===== config.mk =====
export PLATFORM = ihp-sg13g2
export DESIGN_NAME = conv_encoder_framer
export DESIGN_NICKNAME = d
export VERILOG_FILES = /design/src/rtl/conv_encoder_framer.sv
export SDC_FILE = /design/constraint.sdc
export NUM_CORES = 1
export LEC_CHECK = 0
export ABC_CLOCK_PERIOD_IN_PS = 1100
export BUFFER_PORTS_ARGS = -buffer_cell sg13g2_buf_2
export CAP_MARGIN = 20
export CORE_AREA = 20 20 83 86
export DETAILED_ROUTE_END_ITERATION = 16
export DIE_AREA = 0 0 103 106
export PLACE_DENSITY = 0.69
export SYNTH_ARGS = -nofsm -noshare
export SYNTH_HDL_FRONTEND = slang
export SYNTH_SLANG_ARGS = --single-unit

===== constraint.sdc =====
create_clock -name clock -period 1.1 [get_ports clock]
set_clock_uncertainty 0.05 [all_clocks]
set_input_delay 0.165 -clock clock [delete_from_list [all_inputs] [get_ports clock]]
set_output_delay 0.165 -clock clock [all_outputs]
set_load 0.01 [all_outputs]

===== src/rtl/conv_encoder_framer.sv =====
// Rate-1/2, K=4 convolutional encoder with per-frame 3-bit zero tail so the trellis ends in state 0.
// Optional symbol error injection (err_idx/err_mask ports) is built when CONV_ERR_INJECT_EN is defined.
module conv_encoder_framer #(
    parameter int         FRAME_LEN = 16,
    parameter int         CW        = 8,
    parameter logic [3:0] G0        = 4'b1111,
    parameter logic [3:0] G1        = 4'b1101
) (
    input  logic          clock,
    input  logic          reset,
    input  logic          start,
    input  logic          din,
    input  logic          din_valid,
    output logic          din_ready,
`ifdef CONV_ERR_INJECT_EN
    input  logic [CW-1:0] err_idx,
    input  logic [1:0]    err_mask,
`endif
    output logic [1:0]    Rx,
    output logic          rx_valid,
    output logic          seqrdy,
    output logic          busy,
    output logic          frame_done
);

    typedef enum logic [1:0] {IDLE, DATA, TAIL, DONE} state_t;

    localparam logic [CW-1:0] LAST_BIT_IDX = CW'(FRAME_LEN - 1);
    localparam logic [CW-1:0] LAST_SYM_IDX = CW'(FRAME_LEN + 2);

    state_t        state;
    state_t        state_next;
    logic [2:0]    sr;
    logic [CW-1:0] sym_cnt;
    logic [1:0]    tail_cnt;
    logic          accept;
    logic          last_bit;
    logic          tail_end;
    logic          emit;
    logic          din_eff;
    logic [3:0]    tap_vec;
    logic [1:0]    sym_code;
    logic [1:0]    sym_out;

    always_ff @(posedge clock) begin
        if (!reset) begin
            state <= IDLE;
        end else begin
            state <= state_next;
        end
    end

    always_comb begin
        state_next = state;
        case (state)
            IDLE:    if (start) state_next = DATA;
            DATA:    if (accept && last_bit) state_next = TAIL;
            TAIL:    if (tail_end) state_next = DONE;
            DONE:    state_next = IDLE;
            default: state_next = IDLE;
        endcase
    end

    always_comb begin
        din_ready  = 1'b0;
        busy       = 1'b1;
        frame_done = 1'b0;
        case (state)
            IDLE:    busy = 1'b0;
            DATA:    din_ready = 1'b1;
            DONE:    frame_done = 1'b1;
            default: ;
        endcase
    end

    // TAIL spends cycles 0..2 emitting zero-input symbols; cycle 3 only shows the last one
    assign tail_end = (tail_cnt == 2'd3);
    assign accept   = din_valid & din_ready;
    assign last_bit = (sym_cnt == LAST_BIT_IDX);
    assign emit     = accept | ((state == TAIL) & ~tail_end);
    assign din_eff  = (state == DATA) & din;

    assign tap_vec  = {din_eff, sr};
    assign sym_code = {^(G0 & tap_vec), ^(G1 & tap_vec)};

`ifdef CONV_ERR_INJECT_EN
    assign sym_out = sym_code ^ ((sym_cnt == err_idx) ? err_mask : 2'b00);
`else
    assign sym_out = sym_code;
`endif

    always_ff @(posedge clock) begin
        if (!reset) begin
            sr       <= '0;
            sym_cnt  <= '0;
            tail_cnt <= '0;
            Rx       <= '0;
            rx_valid <= 1'b0;
            seqrdy   <= 1'b0;
        end else begin
            rx_valid <= emit;
            if (state == IDLE && start) begin
                sr       <= '0;
                sym_cnt  <= '0;
                tail_cnt <= '0;
            end
            if (emit) begin
                Rx     <= sym_out;
                sr     <= {din_eff, sr[2:1]};
                seqrdy <= 1'b1;
                if (sym_cnt != LAST_SYM_IDX) begin
                    sym_cnt <= sym_cnt + CW'(1);
                end
            end
            if (state == TAIL) begin
                if (tail_end) begin
                    seqrdy <= 1'b0;
                end else begin
                    tail_cnt <= tail_cnt + 2'd1;
                end
            end
        end
    end

endmodule


Word-level counts from Yosys, hierarchy flattened
Index checks and enable logic that the tools add are counted.
Widths: inputs -> output; s select.
Storage, ports and cells
  register bits: 19
  input bits: 5
  output and inout bits: 7
Operators by class
  add/sub/neg operators: 2
  equality and inequality tests: 9
  mux-type cells: 18
  bitwise gates (word level): 5
  reductions and logical operators: 7
Operators with widths (number)
  $mux 8: 3
  $mux 2: 6
  $add 8x1->8 const B: 1
  $eq 8x4->1 const B: 1
  $ne 8x5->1 const B: 1
  $pmux 2 s4: 1
  $reduce_xor 4->1: 2
  $eq 2x2->1 const B: 3
  $mux 1: 6
  $mux 3: 2
  $ne 2x2->1 const B: 3
  $and 1x1->1: 3
  $reduce_and 3->1: 1
  $add 2x1->2 const B: 1
  $eq 2x1->1 const B: 1
  $logic_and 1x1->1: 2
  $logic_not 2->1: 1
  $reduce_bool 2->1: 1
  $not 1->1: 1
  $or 1x1->1: 1

Longest topological paths before layout
Gate-level depths: netlist of run 1.
  depth in word-level cells: 7
  mapped depth: 6
  gate-level depth less buffers: 4

Worst setup path after synthesis of run 1
OpenSTA, ideal clock, no wires.
  kind: register to register
  from: register sym_cnt[0]
  to: register state[1]
  setup time: 126 ps
  arrival time: 823 ps
  data required time: 924 ps
  slack: 101 ps
  stages on the path, launching flop included: 6
  period minus slack after synthesis: 999 ps
  path through: dfrbpq_1 and4_1 buf_2 nand4_1 or3_1 a21oi_1
Between the ends
  cells in the longest elaborated chain, start to end: 4
RTL lines
  start, declared: line 34  | logic [CW-1:0] sym_cnt;
  start signal, assigned: line 112  | sym_cnt <= sym_cnt + CW'(1);
  $eq 8x4->1: line 79  | assign last_bit = (sym_cnt == LAST_BIT_IDX);
  $logic_and 1x1->1: line 57  | DATA: if (accept && last_bit) state_next = TAIL;
  $ne 2x2->1 (no line)
  $reduce_and 3->1 (no line)
  end signal, assigned: line 49  | state <= state_next;
  end, declared: line 31  | state_t state;
No other way between the ends.
A chain may end at the register's enable or synchronous reset.

Worst setup path after layout of run 1
  from: register state[0]
  to: register sym_cnt[6]
Between the ends
  cells in the longest elaborated chain, start to end: 5
  elaborated cells between the ends (all ways): 11
RTL lines
  $eq 2x1->1 or $logic_not 2->1 (tied branches): line 68, 102
  $mux 1 or $logic_and 1x1->1 (tied branches): line 68, 102
  $and 1x1->1 or $mux 8 (tied branches): line 78, 102
  $or 1x1->1 or $mux 8 (tied branches): line 80, 111
  $mux 8 *: line 107  | if (emit) begin
Every way passes the cells marked *; elsewhere a longest branch is shown, timed or not.

==> results.json, run 1 <==
{
  "outcome": "finished clean",
  "slew_headroom": 0.930,
  "fp.coreArea_mm2": 0.00377,
  "fin_cells": 175,
  "nFillCells": 207,
  "syn_inst": 126,
  "critPathMaxFanout": 7,
  "place_ws_ns": -0.0335,
  "maxCapViolations": 0,
  "wire_per_inst_um": 20.9,
  "hold_class": "in -> reg",
  "hold_depth": 3,
  "leakagePower_nw": 96.8,
  "yosysTopAreaCell": "dfrbpq_1",
  "avgSynthCellArea_um2": 15.4,
  "ys_seq_area_frac": 0.479,
  "cts_buffer_depth": 2,
  "firstDrtPassIters": 4,
  "drt_iter0_drc": 57,
  "clock_latency_ns": 0.19,
  "first_global_vias": 1010,
  "cts_sinks": 19,
  "grt_first_pass_wirelength_mm": 5.95,
  "min_period_ns": 1.04,
  "cp-end-kind": "flop",
  "drv_fanout": 0,
  "drive_gt1_frac": 0.183,
  "die_w_um": 103,
  "floorplan.die_area_mm2": 0.0109,
  "tightestPinTransition_ns": 0.175,
  "dr_total_vias": 993,
  "finalHoldViolCount": 0,
  "fmax_ghz": 0.963,
  "grt.total_usage": 0.0498,
  "finalWeightedCongestion": 0.472,
  "setup.worst_path.class": "reg -> reg",
  "io_pins": 12,
  "remaining_drc_errors": 0,
  "synth_top_area_frac": 0.479,
  "netlist_area_mm2": 0.00195,
  "synth_cell_type_count": 26,
  "overflow": 0,
  "multiInputGateArea_um2": 934,
  "slew_violations": 0,
  "port_buffers": 11,
  "root_buffer": "buf_2",
  "antenna_left": 0,
  "yosys_warnings": 1,
  "hpwl_mm": 2.84,
  "worst_hold_slack_ns": 0.151,
  "finalCritPeriodShare": 0.944,
  "cp.arrival_ns": 1.06,
  "start_kind": "flop",
  "yosys-top-cells-area": "dfrbpq_1 (48%), a21oi_1 (6.1%), nand3_1 (4.7%)",
  "synth_top_flop_cell": "dfrbpq_1",
  "reg2regPathDepth": 5,
  "viasPerCell": 5.67,
  "powerDensity_mw_per_mm2": 554,
  "grt_max_degree": 9,
  "taps": 0,
  "cts_tree": "done",
  "cts_htree_levels": 2,
  "antenna_found_initial": 0,
  "required_ns": 1.12,
  "seq_area_um2": 936,
  "nets": 181,
  "routed_wl_mm": 3.66,
  "rows": 16,
  "vdd_drop_max_mv": 4.56,
  "fp.dieH_um": 106,
  "dp.cells": 166,
  "cts_made_buffers": 5,
  "finalSetupViolations": 0,
  "initial_utilization": 0.515,
  "areaGrowthSynthToFinish_pct": 20.8,
  "ctsHoldBuffers": 0,
  "ys_ff_latch": 19,
  "fin_ws_ns": 0.0617,
  "diodes": 0,
  "cts.clk_slew.worst_paths_ns": 0.06
}
-- repair_timing --
action / 4_1_cts / 5_1_grt
pin swaps: 1 / 3
resized for setup: 1 / 12
endpoints found under the setup margin: 4 / 14
setup buffers: 2 / 2
-- layout make-up --
class	instances	area share
Clock buffer	5	0.0193
Timing Repair Buffer	30	0.110
Sequential cell	19	0.398
Inverter	6	0.0139
Clock inverter	1	0.00232
Multi-Input combinational cell	95	0.398
Tie cell	19	0.0587
-- worst paths after layout --
kind | startpoint | endpoint | slack [ns]
setup / recovery | state[0]$_SDFFE_PN0P_ | sym_cnt[6]$_SDFF_PN0_ | 0.06
hold / removal | reset | Rx[1]$_SDFFE_PN0P_ | 0.15
setup reg to reg | state[0]$_SDFFE_PN0P_ | sym_cnt[6]$_SDFF_PN0_ | 0.06
hold reg to reg | Rx[0]$_SDFFE_PN0P_ | Rx[0]$_SDFFE_PN0P_ | 0.27
-- state kept, by name (all words and copies together) (netlist names) --
| register | flops |
|---|---|
| sr | 3 |
| rx_valid | 1 |
| Rx | 2 |
| sym_cnt | 8 |
| state | 2 |
| seqrdy | 1 |
| tail_cnt | 2 |
-- power by group --
part / switching, mW / internal, mW / total [mW]
combinational: 0.0640 / 0.0419 / 0.106
clock: 0.150 / 0.0934 / 0.244
sequential: 0.00633 / 0.945 / 0.951
-- cell usage after synthesis (4+ instances only) --
library cell,count
nand3b_1,4
a22oi_1,5
a21oi_1,13
and2_1,4
nand2_1,12
nand3_1,10
nor2_1,10
inv_1,6
dfrbpq_1,19
nor2b_1,5
o21ai_1,10
nand4_1,7
-- through the flow --
stage / cell area (um^2) / util / total power [mW] / setup TNS, ns
6_report: 2350 / 0.623 / 1.30 / 0
5_1_grt: 2350 / 0.623 / 1.34 / -0.000312
4_1_cts: 2310 / 0.612 / 1.30 / 0
3_5_place_dp: 2240 / 0.594 / 1.06 / -0.0768
3_3_place_gp: 2240 / 0.594 / 1.06 / 0
2_1_floorplan: 2080 / - / 1.02 / 0
-- routing by layer --
| metal | share of wire | global-route usage | vias up | routed length [um] |
|---|---|---|---|---|
| Metal5 | 0 | 0 | - | 0 |
| Metal4 | 0.043 | 0.00138 | 0 | 157 |
| Metal3 | 0.39 | 0.0685 | 31 | 1420 |
| Metal2 | 0.57 | 0.141 | 426 | 2080 |
| Metal1 | - | - | 536 | - |
-- cell usage in the layout (no fill, tap or decap), types with 4 or more instances in the layout --
master / count
nand4_1: 7
tiehi: 19
nand3_1: 10
nand2_1: 11
a22oi_1: 5
o21ai_1: 10
buf_1: 11
inv_1: 7
nand3b_1: 4
a21oi_1: 13
dfrbpq_1: 16
and2_1: 4
nor2_1: 10
buf_2: 23
-- worst max-delay path, cell delays in order, from the launching register on --
cell	delay, ns
dfrbpq_2	0.22
nand2b_2	0.11
o21ai_1	0.14
buf_2	0.12
nand4_1	0.13
mux2_1	0.16
-- cell families after synthesis --
| logic type | after synthesis | synth area share |
|---|---|---|
| DFF | 19 | 0.479 |
| xor gates and xnor gates | 4 | 0.0299 |
| AOI/OAI and AO/OA | 30 | 0.148 |
| and+or+nand+nor | 60 | 0.284 |
| buffers and inverters | 11 | 0.0466 |
| other | 1 | 0.00373 |
| muxes | 1 | 0.00933 |
Note: power is estimated with default switching activity, not from simulation.
==> run 2, diff against run 1 <==
CELL_PAD_IN_SITES_DETAIL_PLACEMENT = 0   (was not set)
CELL_PAD_IN_SITES_GLOBAL_PLACEMENT = 1   (was not set)
CORE_AREA = not set   (was 20 20 83 86)
CORE_MARGIN = 20   (was not set)
CORE_UTILIZATION = 46   (was not set)
DIE_AREA = not set   (was 0 0 103 106)
PLACE_DENSITY = 0.78   (was 0.69)
==> run 2 against run 1 <==
- largest power group unchanged
- cell area rose by 1.3%
- non-clock buffer count rose by 6
- flip-flop and latch count did not move
- first-iteration DRC count fell by 11%
- critical path depth did not move
- final cell count rose by 3.4%
- global-route usage fell by 0.29 points
- count of clock-buffer cells in the layout did not move
- clock power fell by 5%
- combinational power barely moved
- register-to-register slack improved by 0.03 ns
- wire length fell by 8.4%
==> results.json, run 2 (synthesized netlist as in run 1, its figures left out) <==
{
  "worst_hold_slack_ns": 0.142,
  "drt_iter0_drc": 51,
  "slew_headroom": 0.918,
  "drive_gt1_frac": 0.155,
  "layout_commonest_cell": "buf_2",
  "antenna_found_initial": 0,
  "vdd_drop_max_mv": 3.22,
  "taps": 0,
  "final_cell_mix": "buf_2 (21), tiehi (19), buf_1 (19)",
  "critPathMaxFanout": 7,
  "powerDensity_mw_per_mm2": 542,
  "clock_latency_ns": 0.19,
  "fin_cells": 181,
  "largest-register": "sym_cnt",
  "fin_util": 0.607,
  "wl_metal4_um": 76,
  "finalWeightedCongestion": 0.464,
  "hold_class": "in -> reg",
  "dr_total_vias": 987,
  "fin_setup_tns_ns": 0,
  "root_buffer": "buf_2",
  "cp-end-kind": "flop",
  "min_period_ns": 1.01,
  "grt_max_degree": 9,
  "diodes": 0,
  "tightestPinTransition_ns": 0.205,
  "initial_utilization": 0.496,
  "cts_sinks": 19,
  "firstDrtPassIters": 4,
  "largest_register_ffs": 8,
  "cts_made_buffers": 5,
  "overflow": 0,
  "viasPerCell": 5.45,
  "rows": 16,
  "start_kind": "flop",
  "routed_wl_mm": 3.35,
  "outcome": "finished clean",
  "fmax_ghz": 0.988,
  "finalSetupViolations": 0,
  "first_global_vias": 967,
  "dr_wl_metal3_mm": 1.44,
  "io_pins": 12,
  "leakagePower_nw": 103,
  "floorplan.die_area_mm2": 0.0110,
  "wire_per_inst_um": 18.5,
  "cts_htree_levels": 2,
  "dr.max_layer_used": "Metal4",
  "areaGrowthSynthToFinish_pct": 22.4,
  "antenna_left": 0,
  "finalHoldViolCount": 0,
  "dp.cells": 170,
  "grt_first_pass_wirelength_mm": 5.61,
  "maxCapViolations": 0,
  "nets": 187,
  "drv_fanout": 0,
  "grt.total_usage": 0.0469,
  "cts_buffer_depth": 2,
  "finalCritPeriodShare": 0.920,
  "cts.clk_slew.worst_paths_ns": 0.05,
  "port_buffers": 11,
  "required_ns": 1.11,
  "top_regs": "sym_cnt x8, sr x3",
  "fp.dieH_um": 105,
  "hpwl_mm": 2.61,
  "multiInputGateArea_um2": 925,
  "wl_metal2_mm": 1.83,
  "cts_tree": "done",
  "setup.worst_path.class": "reg -> reg",
  "die_w_um": 105,
  "nFillCells": 230,
  "rsz0062_at_grt": "yes",
  "fp.coreArea_mm2": 0.00392,
  "slew_violations": 0,
  "seq_area_um2": 936,
  "remaining_drc_errors": 0,
  "cp.arrival_ns": 1.03
}
## run 2: changes by cell type in the layout (fill, tap and decap cells not counted), sizes merged
cell and change:
buf +6
## run 2: report_power, final
| group | switching [mW] | internal, mW |
|---|---|---|
| logic | 0.0626 | 0.0420 |
| clock network | 0.140 | 0.0929 |
| registers | 0.00591 | 0.946 |
| total | 0.208 | 1.08 |
## run 2: final timing paths
check | start | endpoint | slack [ns] | cells after the start
min | reset | Rx[1]$_SDFFE_PN0P_ | 0.14 | 3
max reg2reg | state[0]$_SDFFE_PN0P_ | sym_cnt[7]$_SDFF_PN0_ | 0.09 | 5
min reg2reg | Rx[0]$_SDFFE_PN0P_ | Rx[0]$_SDFFE_PN0P_ | 0.26 | 2
max | state[0]$_SDFFE_PN0P_ | sym_cnt[7]$_SDFF_PN0_ | 0.09 | 5
## run 2: worst max-delay path, stage by stage (launching register included)
cell      delay, ns
dfrbpq_2       0.22
nand2b_2       0.12
o21ai_1        0.16
buf_2          0.16
nand3b_1       0.09
a21oi_1        0.09
## run 2: per-layer routing
layer	GRT usage	up-vias
Metal3	0.0680	16
Metal1	-	545
Metal5	0	-
Metal4	0	0
Metal2	0.128	426
## run 2: repair_timing
item | 4_1_cts | 5_1_grt
hold endpoints to repair | 0 | 0
resized for setup | 0 | 10
hold buffers | 0 | 0
setup buffers | 0 | 5
endpoints found under the setup margin | 0 | 15
## run 2: layout make-up
type,instances,share of cell area
clock buffer,5,0.0191
clock inverter,1,0.00229
multi-input combinational,95,0.389
tie,19,0.0579
inverter,6,0.0137
sequential,19,0.393
timing repair buffer,36,0.125
## run 2: per-stage QoR
stage / worst slack (ns) / power (mW) / cell area [um^2]
after CTS: 0.0144 / 1.29 / 2320
final: 0.0882 / 1.29 / 2380
after global placement: 0.0722 / 1.06 / 2270
after detailed placement: 0.0375 / 1.07 / 2270
after floorplan: 0.101 / 1.02 / 2080
after global routing: -0.00381 / 1.34 / 2380
==> run 3, diff against run 2 <==
CELL_PAD_IN_SITES_DETAIL_PLACEMENT = 1   (was 0)
CELL_PAD_IN_SITES_GLOBAL_PLACEMENT = 2   (was 1)
CORE_UTILIZATION = 38   (was 46)
==> run 3 against run 2 <==
- sequential share of layout area grew 0.19 points
- via count grew 0.61%
- power up 7.8%
- maximum frequency shrank 1.3%
- combinational power hardly changed
- count of clock-buffer cells in the layout unchanged
- clock power grew 42%
- final cell count shrank 2.2%
- critical endpoint unchanged
==> results.json, run 3 (synthesized netlist as in run 1, its figures left out) <==
{
  "wire_per_inst_um": 21.5,
  "grt_first_pass_wirelength_mm": 6.36,
  "vdd_drop_max_mv": 3.04,
  "cts_tree": "done",
  "fin_setup_tns_ns": 0,
  "grt_max_degree": 9,
  "rsz0062_at_grt": "no",
  "finalHoldViolCount": 0,
  "nets": 183,
  "internal-power_mw": 1.16,
  "ctsHoldBuffers": 0,
  "powerDensity_mw_per_mm2": 588,
  "finalWeightedCongestion": 0.469,
  "cpPeakStageDelay_ns": 0.24,
  "remaining_drc_errors": 0,
  "finalCritPeriodShare": 0.932,
  "hpwl_mm": 2.98,
  "taps": 0,
  "nFillCells": 359,
  "leakagePower_nw": 144,
  "final_cell_mix": "tiehi (19), dfrbpq_1 (17), buf_1 (17)",
  "cp-end-kind": "flop",
  "clock_latency_ns": 0.19,
  "wl_metal4_um": 27,
  "cp.arrival_ns": 1.04,
  "min_period_ns": 1.03,
  "grt.total_usage": 0.0466,
  "crit_chain": "and4_1, nand4_1, nand3b_1, a21oi_1",
  "floorplan.die_area_mm2": 0.0124,
  "largest-register": "sym_cnt",
  "fp.dieH_um": 112,
  "dr_total_vias": 993,
  "slew_violations": 0,
  "finalSetupViolations": 0,
  "outcome": "finished clean",
  "antenna_found_initial": 0,
  "cts_htree_levels": 2,
  "first_global_vias": 1052,
  "port_buffers": 11,
  "dr_wl_metal3_mm": 1.45,
  "root_buffer": "buf_4",
  "routed_wl_mm": 3.81,
  "fp.coreArea_mm2": 0.00483,
  "critPathMaxFanout": 5,
  "crit_family": "simple AND/OR/NAND/NOR gates",
  "drv_fanout": 0,
  "clock_power_share": 0.237,
  "wl_metal2_mm": 2.33,
  "cts_buffer_depth": 2,
  "antenna_left": 0,
  "fmax_ghz": 0.975,
  "cts_made_buffers": 5,
  "io_pins": 12,
  "p_total_mw": 1.39,
  "drt_iter0_drc": 24,
  "cts.clk_slew.worst_paths_ns": 0.05,
  "power.switching_mw": 0.231,
  "top_regs": "sym_cnt x8, sr x3",
  "layout_commonest_cell": "tiehi",
  "overflow": 0,
  "setup.worst_path.class": "reg -> reg",
  "tightestPinTransition_ns": 0.204,
  "initial_utilization": 0.402,
  "viasPerCell": 5.61,
  "seqPwrFrac": 0.688,
  "switching_share": 0.166,
  "areaGrowthSynthToFinish_pct": 21.5,
  "drive_gt1_frac": 0.130,
  "rows": 18,
  "maxCapViolations": 0,
  "cts_sinks": 19,
  "largest_register_ffs": 8,
  "comb_power_share": 0.074,
  "cpMaxStageDelayCell": "and4_1",
  "cp.buffers_inverters": 0,
  "start_kind": "flop",
  "required_ns": 1.12,
  "slew_headroom": 0.919,
  "firstDrtPassIters": 4,
  "hold_class": "in -> reg",
  "die_w_um": 112,
  "diodes": 0
}
[run 3: layer usage]
metal,global-route usage,share of wire,vias to the layer above
Metal4,0,0.0071,0
Metal3,0.0660,0.38,9
Metal1,-,-,541
Metal5,0,0,-
Metal2,0.129,0.61,443
[run 3: tightest hold or removal path, delay by kind of cell]
family,cells,cell delay [ns]
buf+inv,1,0.10
compound gates,2,0.09
[run 3: final timing paths]
path / from / to / slack (ns) / cells past startpoint
max: sym_cnt[0]$_SDFF_PN0_ / sym_cnt[7]$_SDFF_PN0_ / 0.07 / 4
min reg2reg: Rx[0]$_SDFFE_PN0P_ / Rx[0]$_SDFFE_PN0P_ / 0.25 / 2
min: reset / Rx[1]$_SDFFE_PN0P_ / 0.16 / 3
max reg2reg: sym_cnt[0]$_SDFF_PN0_ / sym_cnt[7]$_SDFF_PN0_ / 0.07 / 4
[run 3: cell type report]
class	count	area, um^2	share of cell area
Clock inverter	1	5.44	0.00230
Tie cell	19	138	0.0583
Multi-Input combinational cell	95	916	0.388
Timing Repair Buffer	32	265	0.112
Inverter	6	32.7	0.0138
Clock buffer	5	72.6	0.0307
Sequential cell	19	934	0.395
[run 3: stage by stage]
step                hold slack (ns)  instance area, um^2  cells  utilization  setup WS, ns
finish                        0.157                 2360    177        0.489        0.0747
global route                  0.178                 2360    177        0.489       0.00339
CTS                           0.154                 2350    176        0.486        0.0296
detailed placement            0.247                 2260    169        0.468       -0.0239
global placement              0.238                 2260    169        0.468        0.0309
floorplan                     0.202                 2080    144            -         0.101
[run 3: what timing repair did]
action                     CTS  global route
pin swaps                    1             3
resized for setup            1             3
setup endpoints to repair    6            12
cloned                       0             0
setup buffers                1             1
[run 3: power groups by stage]
stage	combinational (mW)	clock, mW	sequential [mW]
floorplan	0.0535	0	0.968
global placement	0.0985	0	0.967
detailed placement	0.0997	0	0.967
CTS	0.102	0.339	0.956
global route	0.116	0.362	0.958
finish	0.103	0.330	0.957
